==> src/rtl/pipelined_adder_tree.sv <==
// Pipelined signed adder tree with a frame accumulator and an output stage.
// Each beat of LENGTH elements is reduced by a registered binary tree. Tree
// results are accumulated until a beat tagged "last" closes the frame. The
// frame sum is then clamped or wrapped to Q_SIZE bits and presented with a
// valid/ready handshake. A single global enable freezes the entire pipeline
// while a finished result waits for the consumer.
module pipelined_adder_tree #(
    parameter int Q_SIZE   = 16,
    parameter int LENGTH   = 8,
    parameter int SATURATE = 1,
    parameter int ACC_EXT  = 8
) (
    input  logic                           clk,
    input  logic                           rst,
    input  logic                           in_valid,
    output logic                           in_ready,
    input  logic                           in_last,
    input  logic [LENGTH-1:0][Q_SIZE-1:0]  x,
    output logic                           out_valid,
    input  logic                           out_ready,
    output logic [Q_SIZE-1:0]              y,
    output logic                           out_ovf
);

    localparam int LEVELS = $clog2(LENGTH);
    localparam int ACC_W  = Q_SIZE + LEVELS + ACC_EXT;
    localparam int PADDED = 1 << LEVELS;

    typedef enum logic {
        IDLE,
        ACCUM
    } acc_state_t;

    // The pipeline moves only when the output register is empty or is being
    // drained this cycle. The same enable is offered upstream as in_ready.
    logic en;
    logic accept;

    assign en       = !(out_valid && !out_ready);
    assign in_ready = en;
    assign accept   = in_valid && en;

    // Level 0 is the padded leaf row, driven straight from the input port.
    // Each later level is registered and holds half as many nodes as the
    // level before it. Each node is one bit wider than its children, so the
    // sums can never overflow inside the tree.
    genvar l, n;
    generate
        for (l = 0; l <= LEVELS; l++) begin : lvl
            localparam int NN = PADDED >> l;
            localparam int W  = Q_SIZE + l;

            logic signed [W-1:0] data [NN];
            logic                vld;
            logic                lst;

            if (l == 0) begin : g_leaf
                for (n = 0; n < NN; n++) begin : g_pad
                    if (n < LENGTH) begin : g_real
                        assign data[n] = x[n];
                    end else begin : g_zero
                        assign data[n] = '0;
                    end
                end
                assign vld = accept;
                assign lst = accept && in_last;
            end else begin : g_node
                // One registered reduction step. A bubble propagates when
                // no beat was accepted, because vld follows the level below.
                always_ff @(posedge clk or posedge rst) begin
                    if (rst) begin
                        vld <= 1'b0;
                        lst <= 1'b0;
                        for (int i = 0; i < NN; i++) begin
                            data[i] <= '0;
                        end
                    end else if (en) begin
                        vld <= lvl[l-1].vld;
                        lst <= lvl[l-1].lst;
                        for (int i = 0; i < NN; i++) begin
                            data[i] <= W'(lvl[l-1].data[2*i]) + W'(lvl[l-1].data[2*i+1]);
                        end
                    end
                end
            end
        end
    endgenerate

    logic signed [ACC_W-1:0]     tree_ext;
    logic                        tree_vld;
    logic                        tree_lst;

    assign tree_ext = ACC_W'(lvl[LEVELS].data[0]);
    assign tree_vld = lvl[LEVELS].vld;
    assign tree_lst = lvl[LEVELS].lst;

    acc_state_t                  state;
    acc_state_t                  state_next;
    logic signed [ACC_W-1:0]     acc;
    logic signed [ACC_W-1:0]     acc_next;
    logic signed [ACC_W-1:0]     sum;
    logic [LEVELS+ACC_EXT:0]     top_bits;
    logic                        sum_ovf;
    logic [Q_SIZE-1:0]           y_next;
    logic                        load_out;

    // Accumulator state register. Reset discards any partial frame.
    always_ff @(posedge clk or posedge rst) begin
        if (rst) begin
            state <= IDLE;
            acc   <= '0;
        end else if (en) begin
            state <= state_next;
            acc   <= acc_next;
        end
    end

    // Frame sum, range check, output formatting and next accumulator state.
    // The value fits in Q_SIZE signed bits only when every bit from the
    // Q_SIZE sign position upward is identical.
    always_comb begin
        state_next = state;
        acc_next   = acc;
        load_out   = 1'b0;

        sum      = ((state == ACCUM) ? acc : '0) + tree_ext;
        top_bits = sum[ACC_W-1:Q_SIZE-1];
        sum_ovf  = !((&top_bits) || !(|top_bits));

        y_next = sum[Q_SIZE-1:0];
        if ((SATURATE != 0) && sum_ovf) begin
            if (sum[ACC_W-1]) begin
                y_next = {1'b1, {(Q_SIZE-1){1'b0}}};
            end else begin
                y_next = {1'b0, {(Q_SIZE-1){1'b1}}};
            end
        end

        if (tree_vld) begin
            if (tree_lst) begin
                acc_next   = '0;
                state_next = IDLE;
                load_out   = 1'b1;
            end else begin
                acc_next   = sum;
                state_next = ACCUM;
            end
        end
    end

    // Output register. When en is high and out_valid is set, the consumer is
    // taking the result, so out_valid drops unless a new result arrives in
    // the same cycle. While stalled, y and out_ovf stay unchanged.
    always_ff @(posedge clk or posedge rst) begin
        if (rst) begin
            out_valid <= 1'b0;
            y         <= '0;
            out_ovf   <= 1'b0;
        end else if (en) begin
            if (load_out) begin
                out_valid <= 1'b1;
                y         <= y_next;
                out_ovf   <= sum_ovf;
            end else begin
                out_valid <= 1'b0;
            end
        end
    end

endmodule

==> config.mk <==
export PLATFORM = ihp-sg13g2
export DESIGN_NAME = pipelined_adder_tree
export DESIGN_NICKNAME = d
export VERILOG_FILES = /design/src/rtl/pipelined_adder_tree.sv
export SDC_FILE = /design/constraint.sdc
export NUM_CORES = 1
export LEC_CHECK = 0
export BUFFER_PORTS_ARGS = -buffer_cell sg13g2_buf_2
export CELL_PAD_IN_SITES_DETAIL_PLACEMENT = 1
export CELL_PAD_IN_SITES_GLOBAL_PLACEMENT = 2
export CORE_MARGIN = 20
export CORE_UTILIZATION = 40
export DETAILED_ROUTE_END_ITERATION = 12
export PLACE_DENSITY = 0.89
export SLEW_MARGIN = 25
export SYNTH_ARGS = -nofsm -noshare
export SYNTH_HDL_FRONTEND = slang
export SYNTH_SLANG_ARGS = --single-unit
==> constraint.sdc <==
create_clock -name clk -period 8.1 [get_ports clk]
set_clock_uncertainty 0.1 [all_clocks]
set_input_delay 2.43 -clock clk [delete_from_list [all_inputs] [get_ports clk]]
set_output_delay 2.43 -clock clk [all_outputs]
set_load 0.02 [all_outputs]
==> impl_metrics.json, run 1 <==
{
  "status": "finished, violations left",
  "violations": "max-fanout violations",
  "rr_endpoint": "y[12]",
  "root_buffer": "buf_8",
  "finalSetupViolCount": 0,
  "clock_power_share_pct": 17.5,
  "grt_pass1_wl_um": 89300,
  "die-area_um2": 90400,
  "ir_drop_v": 0.00276,
  "worstReg2RegStart": "state",
  "start_util_pct": 40.6,
  "fin_nets": 2257,
  "core_area_um2": 66900,
  "p_comb_share_pct": 42.3,
  "post_cts_resized": 0,
  "maxCapViolations": 0,
  "ys_types": 42,
  "p_int_w": 0.00324,
  "dp_hpwl_um": 44500,
  "setup.worst_path.class": "input pin to primary output",
  "grt_util_metal2_pct": 20.3,
  "synthesis.area_um2": 27200,
  "arrival_ns": 2.70,
  "syn_inst": 2069,
  "period_minus_slack_ns": 5.23,
  "fillers": 4967,
  "rsz0062_at_grt": "no",
  "wirelength_um": 55300,
  "setup_ws_ns": 2.87,
  "ctsHoldBuffers": 0,
  "layout_common_cells": "226 x nand2_1, 217 x o21ai_1, 211 x nor2_1",
  "antennaDiodeCount": 0,
  "num_io_pins": 152,
  "tightest_slew_ns": 0.461,
  "gp_congestion": 0.529,
  "drt_iter0_drc": 698,
  "grt_max_degree": 17,
  "portBuffers": 151,
  "ctsLongestPathBuffers": 3,
  "fin_setup_tns_ns": 0,
  "ant_nets": 0,
  "layout_commonest_cell": "nand2_1",
  "grt_use_metal3_pct": 12.4,
  "p_sw_share_pct": 36.4,
  "slew_headroom_pct": 81.6,
  "first_pass_iters": 5,
  "powerDensity_nw_per_um2": 179,
  "nWellTaps": 0,
  "critical_path.max_fanout": 2,
  "drive_gt1_share_pct": 10.2,
  "antenna_found_initial": 0,
  "grt_pass1_vias": 14200,
  "end_kind": "primary output",
  "finalNonFillerCells": 2137,
  "cp.required_ns": 5.57,
  "reg2reg_depth": 15,
  "seq_power_share_pct": 40.2,
  "cts_buffers": 49,
  "period_share_pct": 64.6,
  "cp-start-kind": "input pin",
  "cts_tree": "done",
  "num_rows": 68,
  "wl_per_cell_um": 25.9,
  "htree_num_levels": 5,
  "dp_slack_ns": 2.86,
  "track_usage_pct": 7.99,
  "cts_setup_buffers": 0,
  "min_path_cells": 2,
  "hp-start": "lvl[3].data[14]",
  "hold_viol_final": 0,
  "drv_fanout": 1,
  "die_h_um": 301,
  "timing.hold.ws_ns": 0.186,
  "drc": 0,
  "clock_latency_ns": 0.37,
  "fmax_ghz": 0.191,
  "post-place-cells": 2073,
  "leakage_nw": 2310,
  "ys_ff_latch": 175,
  "die_w_um": 301,
  "syn_area_per_cell_um2": 13.1,
  "switchingPower_w": 0.00185,
  "hold_path_end": "lvl[3].data[14]",
  "vias_per_cell": 6.35,
  "hold_path.class": "flop to flop",
  "clkSinkCount": 175,
  "yosysSeqAreaShare_pct": 31.6,
  "synth_nets": 2202,
  "vias": 13600,
  "metal4_usage_pct": 0.0903,
  "gr-max-usage-layer": "Metal2",
  "rrSetupSlack_ns": 4.58,
  "clk_pin_slew_ns": 0.03,
  "ys_warn_count": 1,
  "finalMaxSlewViolations": 0,
  "gr-total-overflow": 0,
  "syn_to_final_growth_pct": 4.82
}
## final cells by class
class	instances	area, um2	share of cell area, %
Multi-Input combinational cell	1570	15800	55.3
Sequential cell	175	8570	30.1
Timing Repair Buffer	274	2260	7.95
Clock buffer	49	1500	5.28
Inverter	54	299	1.05
Clock inverter	15	81.6	0.287
## routing by layer
| metal | wire (um) | vias to the layer above |
|---|---|---|
| Metal1 | - | 7126 |
| Metal4 | 897 | 0 |
| Metal5 | 0 | - |
| Metal2 | 30500 | 6266 |
| Metal3 | 24000 | 179 |
## power groups by stage
| stage | Sequential, W | Clock (W) | Combinational (W) |
|---|---|---|---|
| after floorplan | 0.00183 | 0 | 0.00203 |
| after global placement | 0.00204 | 0 | 0.00207 |
| after detailed placement | 0.00206 | 0 | 0.00214 |
| after CTS | 0.00206 | 0.000900 | 0.00216 |
| after global routing | 0.00210 | 0.000939 | 0.00241 |
| final | 0.00205 | 0.000891 | 0.00215 |
## registers in the layout, indices dropped and copies added (netlist names)
signal,flops
acc,27
lvl.vld,3
out_valid,1
out_ovf,1
lvl.lst,3
lvl.data,123
y,16
state,1
## through the flow
stage               power, W  utilization [%]  area (um2)
CTS                  0.00511             42.6       28500
detailed placement   0.00421             40.2       26900
global placement     0.00412             40.2       26900
floorplan            0.00386                -       27200
finish               0.00509             42.6       28500
global route         0.00545             42.6       28500
## worst max-delay path, cell delays in order
cell	delay, ns
buf_2	0.06
nor2b_1	0.07
inv_1	0.05
buf_2	0.10
## logic make-up after synthesis
kind of cell	Yosys count	share of synthesized area, %
flip-flops	175	31.6
XOR/XNOR	262	14.0
AND/OR/NAND/NOR	813	25.4
buffers and inverters	324	10.5
multiplexers	16	1.08
AO/OA/AOI/OAI	479	17.5
## worst max path at each step
stage	startpoint	to	cells after the start
final	out_ready	in_ready	4
after detailed placement	out_ready	in_ready	4
after floorplan	rst	acc[0]	1
after CTS	out_ready	in_ready	4
after global placement	out_ready	in_ready	4
after global routing	out_ready	in_ready	4
## cells in the mapped netlist
cell type | number | share of area [%]
nand2_1 | 226 | 6.0
o21ai_1 | 217 | 7.2
buf_1 | 215 | 5.7
nor2_1 | 211 | 5.6
xnor2_1 | 199 | 11
dfrbpq_1 | 175 | 32
a21oi_1 | 142 | 4.7
nand3_1 | 89 | 3.0
xor2_1 | 63 | 3.4
inv_1 | 53 | 1.1
nor3_1 | 52 | 1.7
or2_1 | 52 | 1.7
and2_1 | 50 | 1.7
a22oi_1 | 49 | 2.0
a221oi_1 | 36 | 1.9
a21o_1 | 30 | 1.4
nor2b_1 | 25 | 0.83
nor4_1 | 21 | 0.84
buf_2 | 20 | 0.67
nand2b_1 | 18 | 0.60
nand4_1 | 17 | 0.68
buf_4 | 15 | 0.80
buf_8 | 15 | 1.3
mux2_1 | 15 | 1.0
or3_1 | 14 | 0.65
and3_1 | 7 | 0.33
nand3b_1 | 7 | 0.33
and4_1 | 6 | 0.32
or4_1 | 6 | 0.32
buf_16 | 5 | 0.83
a21oi_2 | 4 | 0.21
nor4_2 | 3 | 0.24
and2_2 | 2 | 0.080
nand2_2 | 2 | 0.080
a21o_2 | 1 | 0.053
and4_2 | 1 | 0.060
inv_4 | 1 | 0.040
mux2_2 | 1 | 0.073
nand2b_2 | 1 | 0.053
nor2_2 | 1 | 0.040
nor3_2 | 1 | 0.060
or4_2 | 1 | 0.060
Power figures use the tool's default switching activity.
==> run 2, diff against run 1 <==
--- a/config.mk
+++ b/config.mk
@@ -5,13 +5,14 @@
 export SDC_FILE = /design/constraint.sdc
 export NUM_CORES = 1
 export LEC_CHECK = 0
+export ABC_AREA = 1
 export BUFFER_PORTS_ARGS = -buffer_cell sg13g2_buf_2
 export CELL_PAD_IN_SITES_DETAIL_PLACEMENT = 1
 export CELL_PAD_IN_SITES_GLOBAL_PLACEMENT = 2
 export CORE_MARGIN = 20
-export CORE_UTILIZATION = 40
+export CORE_UTILIZATION = 34
 export DETAILED_ROUTE_END_ITERATION = 12
-export PLACE_DENSITY = 0.89
+export PLACE_DENSITY = 0.83
 export SLEW_MARGIN = 25
 export SYNTH_ARGS = -nofsm -noshare
 export SYNTH_HDL_FRONTEND = slang
==> constraint.sdc (replaced) <==
create_clock -name clk -period 4.58 [get_ports clk]
set_clock_uncertainty 0.1 [all_clocks]
set_input_delay 1.374 -clock clk [delete_from_list [all_inputs] [get_ports clk]]
set_output_delay 1.374 -clock clk [all_outputs]
set_load 0.02 [all_outputs]
==> run 2 against run 1 <==
  * The flow still finishes with violations (max-fanout violations)
  * Via count shrank 27%
  * Combinational power grew 34%
  * Die area shrank 11%
  * Wire length shrank 28%
  * Sequential share of layout area grew 6.4 points
  * Critical path depth grew 20
  * Design area shrank 18%
  * Sequential power grew 61%
  * Setup slack lost 2.0 ns
  * Sequential cell count is the same
  * First-iteration DRC count shrank 58%
  * Synthesized area shrank 26%
  * Critical path type is now input pin to flop
  * Critical endpoint is now lvl[1].data[15]
==> impl_metrics.json, run 2 <==
{
  "status": "finished, violations left",
  "violations": "max-fanout violations",
  "rsz0062_at_grt": "no",
  "synthesis.area_um2": 20200,
  "period_share_pct": 81.2,
  "fmax_ghz": 0.269,
  "grt_pass1_vias": 11000,
  "netlist_top_cells_count": "262 x nand2_1, 228 x nor2_1, 183 x a21oi_1, 175 x dfrbpq_1, 144 x inv_1",
  "layout_common_cells": "262 x nand2_1, 228 x nor2_1, 183 x a21oi_1",
  "slowest_delay_ns": 0.21,
  "yosysMostFrequentCell": "nand2_1",
  "largest_reg_flops": 123,
  "finalSetupViolCount": 0,
  "cts_tree": "done",
  "die_w_um": 284,
  "num_io_pins": 152,
  "ys_warn_count": 1,
  "hold_viol_final": 0,
  "syn_to_final_growth_pct": 16.0,
  "dp_slack_ns": 0.384,
  "grt_max_degree": 17,
  "ctsLongestPathBuffers": 3,
  "layout_commonest_cell": "nand2_1",
  "gp_congestion": 0.538,
  "top_regs": "lvl.data: 123 flops, acc: 27 flops, y: 16 flops",
  "dp_hpwl_um": 32600,
  "tightest_slew_ns": 0.298,
  "endpoint": "lvl[1].data[15]",
  "first_pass_iters": 4,
  "yosysTopAreaCellShare_pct": 42.4,
  "die_h_um": 284,
  "ir_drop_v": 0.00708,
  "drc": 0,
  "grt_use_metal3_pct": 11.6,
  "clkSinkCount": 175,
  "syn_inst": 1498,
  "powerDensity_nw_per_um2": 330,
  "rrSetupSlack_ns": 1.18,
  "reg2reg_depth": 30,
  "crit_top_cell": "a21oi_1",
  "core_area_um2": 58000,
  "maxCapViolations": 0,
  "rr_endpoint": "y[6]",
  "cts_setup_buffers": 0,
  "ys_ff_latch": 175,
  "root_buffer": "buf_8",
  "finalCoreUtilization_pct": 40.5,
  "start_util_pct": 34.9,
  "period_minus_slack_ns": 3.72,
  "clock_latency_ns": 0.37,
  "synth_top_flop_cell": "dfrbpq_1",
  "portBuffers": 151,
  "hold_path.class": "flop to flop",
  "vias_per_cell": 5.60,
  "cts_buffers": 49,
  "ctsHoldBuffers": 0,
  "cp-start-kind": "input pin",
  "drt_iter0_drc": 293,
  "ys_types": 26,
  "drv_fanout": 1,
  "vias": 9868,
  "synth_nets": 1631,
  "top_register": "lvl.data",
  "gr-total-overflow": 0,
  "grt_pass1_wl_um": 64800,
  "worstReg2RegStart": "state",
  "antenna_found_initial": 0,
  "clk_pin_slew_ns": 0.03,
  "grt_util_metal2_pct": 15.0,
  "antennaDiodeCount": 0,
  "synth_area_leaders": "dfrbpq_1 42%, nand2_1 9.4%, a21oi_1 8.2%, nor2_1 8.2%, xnor2_1 6.6%",
  "arrival_ns": 3.87,
  "timing.hold.ws_ns": 0.192,
  "syn_area_per_cell_um2": 13.5,
  "post_cts_resized": 0,
  "slew_headroom_pct": 88.1,
  "nWellTaps": 0,
  "cp.required_ns": 4.73,
  "wl_per_cell_um": 22.5,
  "fin_nets": 1882,
  "leakage_nw": 2110,
  "yosysTopAreaCell": "dfrbpq_1",
  "fin_setup_tns_ns": 0,
  "num_rows": 63,
  "drive_gt1_share_pct": 13.5,
  "wirelength_um": 39700,
  "track_usage_pct": 6.57,
  "worstPathCellList": "buf_2 -> xnor2_1 -> nor2_1 -> a21oi_1 -> nor2_1 -> a21oi_1 -> a21oi_1 -> o21ai_1 -> a21oi_1 -> nand2_1 -> nand2_1 -> o21ai_1 -> o21ai_1 -> nand2_1 -> nand2_1 -> o21ai_1 -> a21oi_1 -> a21oi_1 -> nor2_1 -> nor2_1 -> nand2_1 -> a21o_1 -> and2_1 -> a21oi_1",
  "htree_num_levels": 5,
  "end_kind": "flop",
  "die-area_um2": 80600,
  "yosysSeqAreaShare_pct": 42.4,
  "crit_start": "x[97]",
  "critical_path.max_fanout": 2,
  "metal4_usage_pct": 0,
  "gr-max-usage-layer": "Metal2",
  "cp_slowest_cell": "o21ai_1",
  "finalMaxSlewViolations": 0,
  "ant_nets": 0,
  "setup_ws_ns": 0.861,
  "setup.worst_path.class": "input pin to flop"
}
-- run 2: cell count changes after synthesis, sizes merged, moves of 47 or more --
cell	delta
a21oi	+47
and2	-48
buf	-227
inv	+90
nand2	+59
nand3	-51
o21ai	-120
xnor2	-107
-- run 2: routing by layer --
layer   wire length, um  share of wire, %
Metal2            20400                51
Metal4              181              0.46
Metal3            19100                48
Metal5                5             0.013
-- run 2: cells by family after synthesis --
| logic type | Yosys count | share of synthesized area [%] |
|---|---|---|
| and+or+nand+nor | 671 | 26.2 |
| AOI/OAI and AO/OA | 309 | 14.4 |
| buffers and inverters | 187 | 5.78 |
| DFF | 175 | 42.4 |
| xor gates and xnor gates | 156 | 11.2 |
-- run 2: worst min path at each step --
stage / start / depth (start not counted) / to
global placement: lvl[2].vld / 2 / lvl[2].vld
global route: acc[24] / 2 / acc[24]
detailed placement: acc[21] / 2 / acc[21]
floorplan: acc[25] / 2 / acc[25]
finish: acc[20] / 2 / acc[20]
CTS: acc[21] / 2 / acc[21]
-- run 2: through the flow --
step | power [W] | instance area, um2 | instances
6_report | 0.00773 | 23500 | 1762
5_1_grt | 0.00830 | 23500 | 1762
4_1_cts | 0.00781 | 23500 | 1762
3_5_place_dp | 0.00622 | 21900 | 1698
3_3_place_gp | 0.00612 | 21900 | 1698
2_1_floorplan | 0.00552 | 20200 | 1498
-- run 2: area by class of cell --
cell class / instances / area, um2
Multi-Input combinational cell: 1136 / 10500
Clock inverter: 15 / 81.6
Inverter: 144 / 786
Fill cell: 4251 / 34500
Timing Repair Buffer: 243 / 2040
Clock buffer: 49 / 1500
Sequential cell: 175 / 8570
-- run 2: worst max-delay path: cells and delay by family --
kind / cells / cell delay, ns
xor gates and xnor gates: 1 / 0.11
and+or+nand+nor: 10 / 0.73
buffers and inverters: 1 / 0.06
AOI/OAI and AO/OA: 12 / 1.60
-- run 2: report_power, final --
group / switching, W / internal (W) / total (W)
logic: 0.00170 / 0.00117 / 0.00288
registers: 0.000290 / 0.00301 / 0.00330
clock network: 0.000512 / 0.00105 / 0.00156
total: 0.00251 / 0.00522 / 0.00773
